`config.mk`:
```
export PLATFORM = ihp-sg13g2
export DESIGN_NAME = axi_rd_arbiter
export DESIGN_NICKNAME = d
export VERILOG_FILES = /design/src/rtl/axi_rd_arbiter.sv
export SDC_FILE = /design/constraint.sdc
export NUM_CORES = 1
export LEC_CHECK = 0
export ABC_AREA = 1
export BUFFER_PORTS_ARGS = -buffer_cell sg13g2_buf_2
export CAP_MARGIN = 20
export CORE_MARGIN = 20
export CORE_UTILIZATION = 33
export DETAILED_ROUTE_END_ITERATION = 10
export MAX_ROUTING_LAYER = Metal4
export PLACE_DENSITY_LB_ADDON = 0.2
export SLEW_MARGIN = 10
export SYNTH_ARGS = -nofsm -noshare
export SYNTH_HDL_FRONTEND = slang
export SYNTH_SLANG_ARGS = --single-unit
export TNS_END_PERCENT = 20
```
`constraint.sdc`:
```
create_clock -name clk -period 1.3 [get_ports clk]
set_input_delay 0.195 -clock clk [delete_from_list [all_inputs] [get_ports clk]]
set_output_delay 0.195 -clock clk [all_outputs]
set_load 0.005 [all_outputs]
```
`src/rtl/axi_rd_arbiter.sv`:
```
// Two-master AXI read-channel arbiter: icache and dcache share one AR/R path,
// one burst in flight at a time, round-robin on simultaneous requests.
module axi_rd_arbiter #(
    parameter logic [3:0] ID_I    = 4'd0,
    parameter logic [3:0] ID_D    = 4'd1,
    parameter logic [2:0] ARSIZE  = 3'd2,
    parameter logic [1:0] ARBURST = 2'b01
) (
    input  logic        clk,
    input  logic        resetn,
    // icache
    input  logic [31:0] i_araddr,
    input  logic [7:0]  i_arlen,
    input  logic        i_arvalid,
    output logic        i_arready,
    output logic [31:0] i_rdata,
    output logic        i_rlast,
    output logic        i_rvalid,
    input  logic        i_rready,
    // dcache
    input  logic [31:0] d_araddr,
    input  logic [7:0]  d_arlen,
    input  logic        d_arvalid,
    output logic        d_arready,
    output logic [31:0] d_rdata,
    output logic        d_rlast,
    output logic        d_rvalid,
    input  logic        d_rready,
    // AXI read master
    output logic [3:0]  arid,
    output logic [31:0] araddr,
    output logic [7:0]  arlen,
    output logic [2:0]  arsize,
    output logic [1:0]  arburst,
    output logic        arvalid,
    input  logic        arready,
    input  logic [3:0]  rid,
    input  logic [31:0] rdata,
    input  logic [1:0]  rresp,
    input  logic        rlast,
    input  logic        rvalid,
    output logic        rready
);

    typedef enum logic [1:0] {
        IDLE = 2'd0,
        ADDR = 2'd1,
        DATA = 2'd2
    } state_e;

    // grant / last_grant encoding: 0 = icache, 1 = dcache
    state_e state_q, state_d;
    logic   grant_q, grant_d;
    logic   last_grant_q, last_grant_d;

    always_ff @(posedge clk or negedge resetn) begin
        if (!resetn) begin
            state_q      <= IDLE;
            grant_q      <= 1'b0;
            last_grant_q <= 1'b1;
        end else begin
            state_q      <= state_d;
            grant_q      <= grant_d;
            last_grant_q <= last_grant_d;
        end
    end

    always_comb begin
        state_d      = state_q;
        grant_d      = grant_q;
        last_grant_d = last_grant_q;
        arvalid      = 1'b0;
        araddr       = '0;
        arlen        = '0;
        arid         = '0;
        rready       = 1'b0;
        i_arready    = 1'b0;
        d_arready    = 1'b0;
        i_rvalid     = 1'b0;
        d_rvalid     = 1'b0;
        i_rlast      = 1'b0;
        d_rlast      = 1'b0;

        case (state_q)
            IDLE: begin
                if (i_arvalid || d_arvalid) begin
                    state_d = ADDR;
                    if (i_arvalid && d_arvalid) grant_d = ~last_grant_q;
                    else                        grant_d = d_arvalid;
                end
            end

            ADDR: begin
                // Requester holds its address stable until arready, so the
                // live inputs are muxed straight through by the registered grant.
                arvalid = 1'b1;
                araddr  = grant_q ? d_araddr : i_araddr;
                arlen   = grant_q ? d_arlen  : i_arlen;
                arid    = grant_q ? ID_D     : ID_I;
                if (grant_q) d_arready = arready;
                else         i_arready = arready;
                if (arready) begin
                    state_d      = DATA;
                    last_grant_d = grant_q;
                end
            end

            DATA: begin
                arid   = grant_q ? ID_D : ID_I;
                rready = grant_q ? d_rready : i_rready;
                if (grant_q) begin
                    d_rvalid = rvalid;
                    d_rlast  = rlast;
                end else begin
                    i_rvalid = rvalid;
                    i_rlast  = rlast;
                end
                if (rvalid && rready && rlast) state_d = IDLE;
            end

            default: state_d = IDLE;
        endcase
    end

    // Data is fanned out unqualified; only the granted side sees rvalid.
    assign i_rdata = rdata;
    assign d_rdata = rdata;
    assign arsize  = ARSIZE;
    assign arburst = ARBURST;

    logic unused_rresp;
    assign unused_rresp = ^rresp;

    a_rid_matches_grant: assert property (
        @(posedge clk) disable iff (!resetn)
        (state_q == DATA && rvalid) |-> (rid == arid)
    );

endmodule

```
== Word-level counts from Yosys, hierarchy flattened ==
Cells that the tools add are included.

* Register bits after elaboration: 4
* Output and inout bits: 121
* Word-level logic and storage cells: 44

* Equal/unequal tests: 5
* Multiplexer cells: 26
* Bitwise operators: 1
* Reductions and logical operators: 9

{| class="wikitable"
|+ Operators by type and width
! kind !! count
|-
| 2-to-1 mux 32 bit || 2
|-
| 2-to-1 mux 1 bit || 18
|-
| 2-to-1 mux 8 bit || 2
|-
| 2-to-1 mux 2 bit || 3
|-
| != test 2 bit, second input constant || 3
|-
| case mux 2 bit (3 select lines) || 1
|-
| AND reduction 2 bit || 2
|-
| logical AND 1 bit || 3
|-
| AND reduction 3 bit || 1
|-
| == test 2 x 1 -> 1 bit, second input constant || 1
|-
| == test 2 bit, second input constant || 1
|-
| zero test 2 bit || 1
|-
| OR reduction 2 bit || 1
|-
| logical OR 1 bit || 1
|-
| inverter 1 bit || 1
|}

== Logic depth before layout (Yosys ltp) ==
Gate-level depths: netlist of the first run.

* Depth in word-level cells: 5
* Mapped depth: 6
* Gate-level depth less buffers: 6

== Worst setup path before layout of the first run ==
OpenSTA, ideal clock, no wires.

* Path type: flip-flop to output port
* Start: register state_q[0]
* End: output araddr[13]
* Arrival: 0.646 ns
* Required time: 1.105 ns
* Slack: 0.459 ns
* Cell stages (with the launch flop): 6
* Path buffers: 1
* Cells stage by stage: dfrbpq_1 inv_4 nor2_2 buf_8 o21ai_1 a21oi_1

* Cells in the longest elaborated chain, start to end: 2

{| class="wikitable"
|+ Ends and longest elaborated chain
! element !! line !! RTL
|-
| from (decl) || 52 || <nowiki>state_e state_q, state_d;</nowiki>
|-
| from (signal assigned) || 62 || <nowiki>state_q <= state_d;</nowiki>
|-
| == test 2 x 1 -> 1 bit || 84 || <nowiki>case (state_q)</nowiki>
|-
| 2-to-1 mux 32 bit || 84 ||
|-
| to (decl) || 31 || <nowiki>output logic [31:0] araddr,</nowiki>
|}

Every way passes these cells.

== Worst setup path after layout of the first run ==
* Start: register state_q[0]
* End: output araddr[7]

The elaborated chain is that of the path after synthesis.

==> impl_metrics.tcl, run 1 <==
set metrics [dict create \
    min_from "arready" \
    clockBufferDepth 2 \
    drtIter0Drc 44 \
    outcome "complete, no violations" \
    synth_top_cell_by_area "buf_1" \
    finalPower_mw 1.881 \
    routed_via_density 4.511 \
    critPathSlowestCell "dfrbpq_1" \
    crit_path_frequent_cell "buf_2" \
    multi_input_area_um2 947.1 \
    wl_metal2_um 3652 \
    hpwl_um 6727 \
    antenna_found_initial 0 \
    power_leakage_nw 214.6 \
    setup_tns_ns 0 \
    yosys_warnings 1 \
    relSlewSlack_pct 94.03 \
    final_cells 333 \
    hp-class "in -> reg" \
    place_inst 330 \
    design_area_mm2 0.002961 \
    rr_endpoint "last_grant_q" \
    h-tree-depth 1 \
    core_area_mm2 0.006169 \
    grt-ovfl-total 0 \
    seq_area_frac_synth_pct 8.838 \
    netlist_instances 246 \
    layout.nets 462 \
    tritoncts "done" \
    dr_wl_metal3_um 3778 \
    setup_violations 0 \
    numPortBuffers 137 \
    rsz0062_at_grt "false" \
    worstPathCellList "inv_4 > nor2_2 > buf_2 > buf_1 > o21ai_1 > a21oi_1 > buf_2" \
    hold_viol_final 0 \
    vias 1502 \
    power_density_mw_per_mm2 635.2 \
    grt_pass1_wl_um 10230 \
    drv_slew 0 \
    insertion_delay_ns 0.15 \
    finish.utilization_pct 48.00 \
    crit_type "reg -> out" \
    wl_metal4_um 30 \
    synth.avg_cell_area_um2 9.013 \
    cts_root_buf "buf_4" \
    ios 248 \
    worst-r2r-setup-slack_ns 0.56 \
    dieArea_mm2 0.01488 \
    diodes 0 \
    drc 0 \
    cpPeakStageDelay_ns 0.20 \
    worst_ep_required_time_ns 1.11 \
    synth.cell_area_mm2 0.002217 \
    grt_pass1_vias 1538 \
    r2r-start "state_q[0]" \
    yosysUniqueCellTypes 17 \
    path_max_fanout 8 \
    routed.top_layer "Metal4" \
    min_period_ns 1.172 \
    start_util_pct 35.94 \
    fp-row-count 20 \
    ant_nets 0 \
    max_freq_mhz 853.4 \
    regArea_um2 197.8 \
    ir_drop_uv 28610 \
    postPlaceCellArea_mm2 0.002907 \
    tightest_slew_ns 0.1497 \
    die_w_um 122.0 \
    fin_crit_sh_pct 90.13 \
    wl_per_cell_um 22.41 \
    wl_um 7461 \
    drv_fanout 0 \
    skew_ns 0.0007275 \
    clock_sinks 4 \
    cts_setup_buffers 0 \
    hold_end "state_q[0]" \
    crit_path_start_kind "register" \
    ys_ff_latch 4 \
    grt_use_total_pct 8.734 \
    grt_max_degree 9 \
    drive_above_1_share_pct 46.25 \
    endpoint_kind "output pin" \
    synth_top_area_share_pct 23.57 \
    area_growth_pct 33.55 \
    gp_congestion 0.7712 \
    cts_buffers 3 \
    reg2reg_depth 6 \
    taps 0 \
    cp.arrival_ns 0.98 \
    fill_cells 421 \
    die_h_um 122.0 \
    worstHoldPathCells 2 \
    drv_cap 0 \
    path_clk_slew_ns 0.03 \
    synthTopCellsByArea "buf_1 (24%), a21oi_1 (18%), o21ai_1 (17%)" \
    dr.pass1.iters 2 \
]
power by group:
group / total (mW) / internal [mW] / switching, mW
combinational: 1.48 / 0.664 / 0.818
sequential: 0.282 / 0.248 / 0.0341
clock: 0.117 / 0.0837 / 0.0328
layer usage:
metal,vias up,GRT usage [%]
Metal1,864,-
Metal2,622,14.15
Metal3,16,11.13
Metal4,0,0.1627
Metal5,-,-
cells in the mapped netlist (all sizes together):
master and instances:
a21oi 43, buf 85, dfrbpq 4, inv 48, nand2 13, nand3 1, nor2 6, nor3 2
o21ai 42, tiehi 1, tielo 1
placed cells by master, fill, tap and decap left out:
cell and n:
tielo 6, dfrbpq_1 3, buf_4 3, nor3_1 2, nand2_1 12, nor2_2 2
a21oi_1 43, o21ai_1 42, buf_1 18, nand2_2 1, buf_2 145, tiehi 2
inv_1 46, inv_2 1, nand3_1 1, dfrbpq_2 1, inv_4 1, nor2_1 4
cells by family (layout without fill, tap and decap cells):
kind of cell | count (synthesis) | after routing | synth area share (%)
and+or+nand+nor | 22 | 22 | 7.938
AOI/OAI and AO/OA | 85 | 85 | 34.78
buffers and inverters | 133 | 214 | 47.79
DFF | 4 | 4 | 8.838
other | 2 | 8 | 0.6547
metrics by stage:
stage,worst slack (ns),hold slack [ns]
global route,0.009785,0.1938
finish,0.1283,0.1934
global placement,0.1679,0.2888
detailed placement,0.1551,0.3078
floorplan,0.4586,0.2695
CTS,0.04867,0.1931
final cells by class:
type,instances,area share (%)
sequential,4,6.679
clock buffer,3,1.471
tie,8,1.961
timing repair buffer,163,48.84
inverter,48,9.069
multi-input combinational,107,31.99
registers in the layout (all words and copies together) (netlist names):
register	count
state_q	2
grant_q	1
last_grant_q	1
worst max-delay path: cells and delay by family (launching register included):
kind,cells,cell delay [ns]
buffers and inverters,4,0.42
AO/OA/AOI/OAI,2,0.15
flip-flops,1,0.20
AND/OR/NAND/NOR,1,0.05
how the worst max path moves through the flow:
stage	startpoint	to	slack [ns]	cells past startpoint
2_1_floorplan	state_q[0]	araddr[13]	0.46	5
3_3_place_gp	grant_q	arlen[6]	0.17	6
3_5_place_dp	grant_q	araddr[6]	0.16	6
4_1_cts	grant_q	araddr[1]	0.05	6
5_1_grt	state_q[0]	arlen[6]	0.01	7
6_report	state_q[0]	araddr[7]	0.13	7
timing repair:
action                                  4_1_cts  5_1_grt
hold endpoints to repair                      0        0
hold buffers                                  0        0
endpoints found under the setup margin       15       19
resized for setup                             2        4
Power figures use the tool's default switching activity.
==> inputs of run 2 (changes only) <==
Settings changed: PLACE_DENSITY set to 0.95, PLACE_DENSITY_LB_ADDON 0.2 to unset.
==> run 2 against run 1 <==
Effect of this change: count of clock-buffer cells in the layout unchanged; global-route usage up 0.76 points; wire length up 5.7%; total power up 3.7%; maximum frequency down 3.0%; sequential cell count unchanged; critical path depth unchanged; combinational power up 5%; clock skew about the same; sequential share of layout area down 0.073 points; critical endpoint is now araddr[28]; highest routed layer unchanged.
==> impl_metrics.tcl, run 2 (synthesis gave the netlist of run 1 again) <==
set metrics [dict create \
    outcome "complete, no violations" \
    hold_viol_final 0 \
    vias 1582 \
    most-common-layout-cells "buf_2 (142), inv_1 (47), a21oi_1 (43)" \
    drv_slew 0 \
    numPortBuffers 137 \
    ios 248 \
    drtIter0Drc 91 \
    wl_um 7890 \
    hpwl_um 7169 \
    hp-class "in -> reg" \
    gp_congestion 0.8146 \
    die_w_um 122.0 \
    die_h_um 122.0 \
    setup_violations 0 \
    worst_ep_required_time_ns 1.11 \
    worst-r2r-setup-slack_ns 0.40 \
    crit_path_start_kind "register" \
    insertion_delay_ns 0.15 \
    power_switching_share_pct 46.47 \
    cts_buffers 3 \
    reg2reg_depth 8 \
    clkPwrFrac_pct 5.9 \
    crit_type "reg -> out" \
    power_frac_comb_pct 79.8 \
    largestRegisters "state_q: 2 flops, grant_q: 1 flops, last_grant_q: 1 flops" \
    place_ws_ns 0.2268 \
    tightest_slew_ns 0.1552 \
    setup_slack_ns 0.09145 \
    r2r-start "grant_q" \
    ant_nets 0 \
    tritoncts "done" \
    cpPeakStageDelay_ns 0.20 \
    relSlewSlack_pct 93.81 \
    rsz0062_at_grt "true" \
    path_clk_slew_ns 0.03 \
    cts_setup_buffers 0 \
    routed_via_density 4.751 \
    fp-row-count 20 \
    core_area_mm2 0.006169 \
    power.switching_uw 906.5 \
    grt_pass1_wl_um 10880 \
    worstHoldPathCells 2 \
    endpoint_kind "output pin" \
    antenna_found_initial 0 \
    clockBufferDepth 2 \
    mostFrequentLayoutCell "buf_2" \
    layout.nets 462 \
    fin_crit_sh_pct 92.97 \
    drive_above_1_share_pct 45.95 \
    hold_end "state_q[0]" \
    power_density_mw_per_mm2 651.6 \
    start_util_pct 35.94 \
    drv_fanout 0 \
    largest-register "state_q" \
    path_max_fanout 6 \
    critPathSlowestCell "dfrbpq_1" \
    clock_sinks 4 \
    dr.pass1.iters 4 \
    diodes 0 \
    worstPathCellList "inv_4 > nor2_2 > buf_8 > buf_1 > o21ai_1 > a21oi_1 > buf_2" \
    ir_drop_uv 6952 \
    wl_per_cell_um 23.69 \
    finish.utilization_pct 48.53 \
    drv_cap 0 \
    intPower_mw 1.044 \
    grt-ovfl-total 0 \
    grt_pass1_vias 1561 \
    cp.arrival_ns 1.01 \
    cts_root_buf "buf_4" \
    h-tree-depth 1 \
    skew_ns 0.0004664 \
    seqPwrFrac_pct 14.4 \
    cp_top_family "buffers and inverters" \
    drc 0 \
    grt_use_total_pct 9.490 \
    dieArea_mm2 0.01488 \
    power_leakage_nw 222.9 \
    rr_endpoint "state_q[1]" \
    critPathBufInv 4 \
    whs_ns 0.2054 \
    grt_max_degree 9 \
    max_freq_mhz 827.4 \
    largest_reg_flops 2 \
    area_growth_pct 35.02 \
    min_from "arready" \
    min_period_ns 1.209 \
    taps 0 \
]
[run 2: cell count changes in the layout (fill, tap and decap cells not counted)]
cell	change
buf_2	-3
buf_4	+1
buf_8	+2
inv_1	+1
inv_2	-1
[run 2: per-stage QoR]
| stage | setup TNS, ns | power (mW) | instance area, um^2 | instances |
|---|---|---|---|---|
| final | 0 | 1.951 | 2994 | 333 |
| after global placement | 0 | 1.781 | 2939 | 330 |
| after detailed placement | 0 | 1.825 | 2939 | 330 |
| after CTS | 0 | 1.948 | 2983 | 333 |
| after floorplan | 0 | 1.325 | 2261 | 252 |
| after global routing | -0.01590 | 2.155 | 2994 | 333 |
[run 2: power groups by stage]
stage               Sequential [mW]  Clock, mW  Combinational, mW
finish                        0.280      0.115               1.56
global route                  0.288      0.127               1.74
CTS                           0.277      0.118               1.55
detailed placement            0.279          0               1.55
global placement              0.278          0               1.50
floorplan                     0.272          0               1.05
[run 2: timing repair]
| action | 4_1_cts | 5_1_grt |
|---|---|---|
| resized for setup | 0 | 6 |
| endpoints found under the setup margin | 0 | 18 |
| hold buffers | 0 | 0 |
[run 2: per-layer routing]
metal / up-vias / routed length (um) / global-route usage (%)
Metal5: - / 0 / -
Metal2: 653 / 3632 / 15.42
Metal3: 67 / 4016 / 11.75
Metal4: 0 / 241 / 0.5856
Metal1: 862 / - / -
[run 2: layout make-up]
class	instances	area [um^2]
Fill cell	378	3175
Timing Repair Buffer	163	1481
Multi-Input combinational cell	107	947.1
Inverter	48	266.7
Sequential cell	4	197.8
Tie cell	8	58.06
Clock buffer	3	43.55
[run 2: worst register-to-register path: stages (launching register included)]
cell,delay (ns)
dfrbpq_2,0.21
inv_1,0.07
buf_8,0.09
buf_1,0.13
nand2_1,0.09
nand2_1,0.05
nand2_1,0.05
nand2_1,0.04
nand2_1,0.04
[run 2: how the worst max path moves through the flow]
stage               cells after the start       start  slack [ns]          to
floorplan                               5  state_q[0]        0.46  araddr[13]
detailed placement                      6     grant_q        0.23    arlen[7]
global route                            7  state_q[0]       -0.02  araddr[28]
finish                                  7  state_q[0]        0.09  araddr[28]
global placement                        6     grant_q        0.25  araddr[24]
CTS                                     6     grant_q        0.05    arlen[7]
==> inputs of run 3 (changes only) <==
Settings changed: CORE_UTILIZATION 33 to 27, PLACE_DENSITY 0.95 to 0.87.
Clock period 1.3 ns to 1.05 ns, I/O delays scaled along.
==> run 3 against run 2 <==
Effect of this change: the flow now finishes with violations (negative setup slack); die area grew 15%; total power is 55% higher; setup slack worse by 0.11 ns; first-iteration DRC count increased by 21%; design area increased by 12%; combinational power grew 63%; global-route usage down 0.67 points; non-clock buffer count rose by 20; critical path depth unchanged; sequential power grew 20%; critical path type unchanged; critical endpoint is now araddr[14].
==> impl_metrics.tcl, run 3 (synthesis gave the netlist of run 1 again) <==
set metrics [dict create \
    dieArea_mm2 0.01706 \
    fin_crit_sh_pct 101.7 \
    drv_fanout 0 \
    die_w_um 130.6 \
    critPathLaunch "state_q[0]" \
    finalPower_mw 3.031 \
    finish.utilization_pct 42.90 \
    ios 248 \
    place_ws_ns 0.02838 \
    core_area_mm2 0.007845 \
    path_max_fanout 8 \
    tightest_slew_ns 0.1490 \
    power_frac_comb_pct 84.0 \
    routed_via_density 4.722 \
    drive_above_1_share_pct 50.71 \
    grt_max_degree 9 \
    min_from "arready" \
    die_h_um 130.6 \
    cts_buffers 3 \
    setup_violations 10 \
    drv_cap 0 \
    setup_slack_ns -0.01741 \
    largestRegisters "state_q: 2 flops, grant_q: 1 flops, last_grant_q: 1 flops" \
    wl_um 8337 \
    most-common-layout-cells "buf_2 (149), inv_1 (45), o21ai_1 (42), a21oi_1 (42), buf_1 (22)" \
    crit_path_start_kind "register" \
    power_density_mw_per_mm2 900.6 \
    crit_type "reg -> out" \
    power.switching_mw 1.268 \
    path_clk_slew_ns 0.03 \
    relSlewSlack_pct 94.06 \
    grt_pass1_vias 1673 \
    clkPwrFrac_pct 4.9 \
    dr.pass1.iters 4 \
    mostFrequentLayoutCell "buf_2" \
    ant_nets 0 \
    gp_congestion 0.7830 \
    critPathBufInv 4 \
    hpwl_um 7326 \
    largest_reg_flops 2 \
    rsz0062_at_grt "true" \
    drc 0 \
    grt_pass1_wl_um 12020 \
    clock_sinks 4 \
    fp-row-count 23 \
    skew_ns 0.0009314 \
    layout.nets 482 \
    h-tree-depth 1 \
    power_leakage_nw 303.0 \
    min_period_ns 1.067 \
    diodes 0 \
    cpPeakStageDelay_ns 0.19 \
    largest-register "state_q" \
    drtIter0Drc 110 \
    antenna_found_initial 0 \
    ir_drop_uv 8926 \
    endpoint_kind "output pin" \
    start_util_pct 28.26 \
    final_cells 353 \
    place_inst 340 \
    insertion_delay_ns 0.16 \
    vias 1667 \
    numPortBuffers 137 \
    wl_per_cell_um 23.62 \
    power_switching_share_pct 41.84 \
    max_freq_mhz 936.8 \
    clockBufferDepth 2 \
    critPathSlowestCell "dfrbpq_2" \
    cts_root_buf "buf_4" \
    outcome "complete, but fails checks" \
    violations "negative setup slack" \
    tritoncts "done" \
    taps 0 \
    worstPathCellList "inv_4 > nor2_2 > buf_8 > buf_16 > o21ai_1 > a21oi_1 > buf_2" \
    hold_viol_final 0 \
    grt-ovfl-total 0 \
    drv_slew 0 \
    intPower_mw 1.763 \
    area_growth_pct 51.80 \
    worst_ep_required_time_ns 0.89 \
    cp.arrival_ns 0.91 \
    grt_use_total_pct 8.815 \
    seqPwrFrac_pct 11.1 \
    hp-class "in -> reg" \
    postCtsHoldBufs 0 \
    whs_ns 0.1720 \
    r2r-start "state_q[0]" \
    cp_top_family "buffers and inverters" \
]
-- run 3: routing by layer --
metal	GRT usage (%)	wire length [um]	up-vias
Metal3	10.04	3751	62
Metal4	0.7991	276	0
Metal5	-	0	-
Metal1	-	-	906
Metal2	15.18	4309	699
-- run 3: layout make-up --
class	count	area (um^2)
Fill cell	525	4480
Timing Repair Buffer	183	1816
Multi-Input combinational cell	107	978.0
Inverter	48	270.3
Sequential cell	4	199.6
Tie cell	8	58.06
Clock buffer	3	43.55
-- run 3: metrics by stage --
step,area [um^2],TNS [ns]
after floorplan,2261,0
after global placement,3043,0
after detailed placement,3057,0
after CTS,3219,-0.4758
after global routing,3366,-1.956
final,3366,-0.06982
-- run 3: repair_timing --
item,4_1_cts,5_1_grt
endpoints found under the setup margin,41,46
gates resized for setup,16,22
setup buffers,4,6
pin swaps,1,2
-- run 3: worst paths after layout --
check / endpoint / depth (start not counted) / slack (ns)
min in group asynchronous: state_q[1] / 1 / 0.21
worst min register to register: last_grant_q / 2 / 0.30
worst max-delay path: araddr[14] / 7 / -0.02
worst min-delay path: state_q[0] / 2 / 0.17
worst max register to register: last_grant_q / 7 / 0.24
max in group asynchronous: state_q[0] / 1 / 0.82
-- run 3: power groups by stage --
stage               combinational, mW  sequential (mW)  clock (mW)
floorplan                        1.30            0.336           0
global placement                 2.04            0.327           0
detailed placement               2.12            0.330           0
CTS                              2.34            0.334       0.150
global route                     2.79            0.341       0.158
finish                           2.55            0.337       0.147
-- run 3: worst register-to-register path, stage delays in order (launching register included) --
cell	delay [ns]
dfrbpq_2	0.19
inv_4	0.03
nor2_2	0.10
buf_1	0.09
buf_1	0.08
nand2_2	0.09
nor2_2	0.07
a21oi_1	0.04
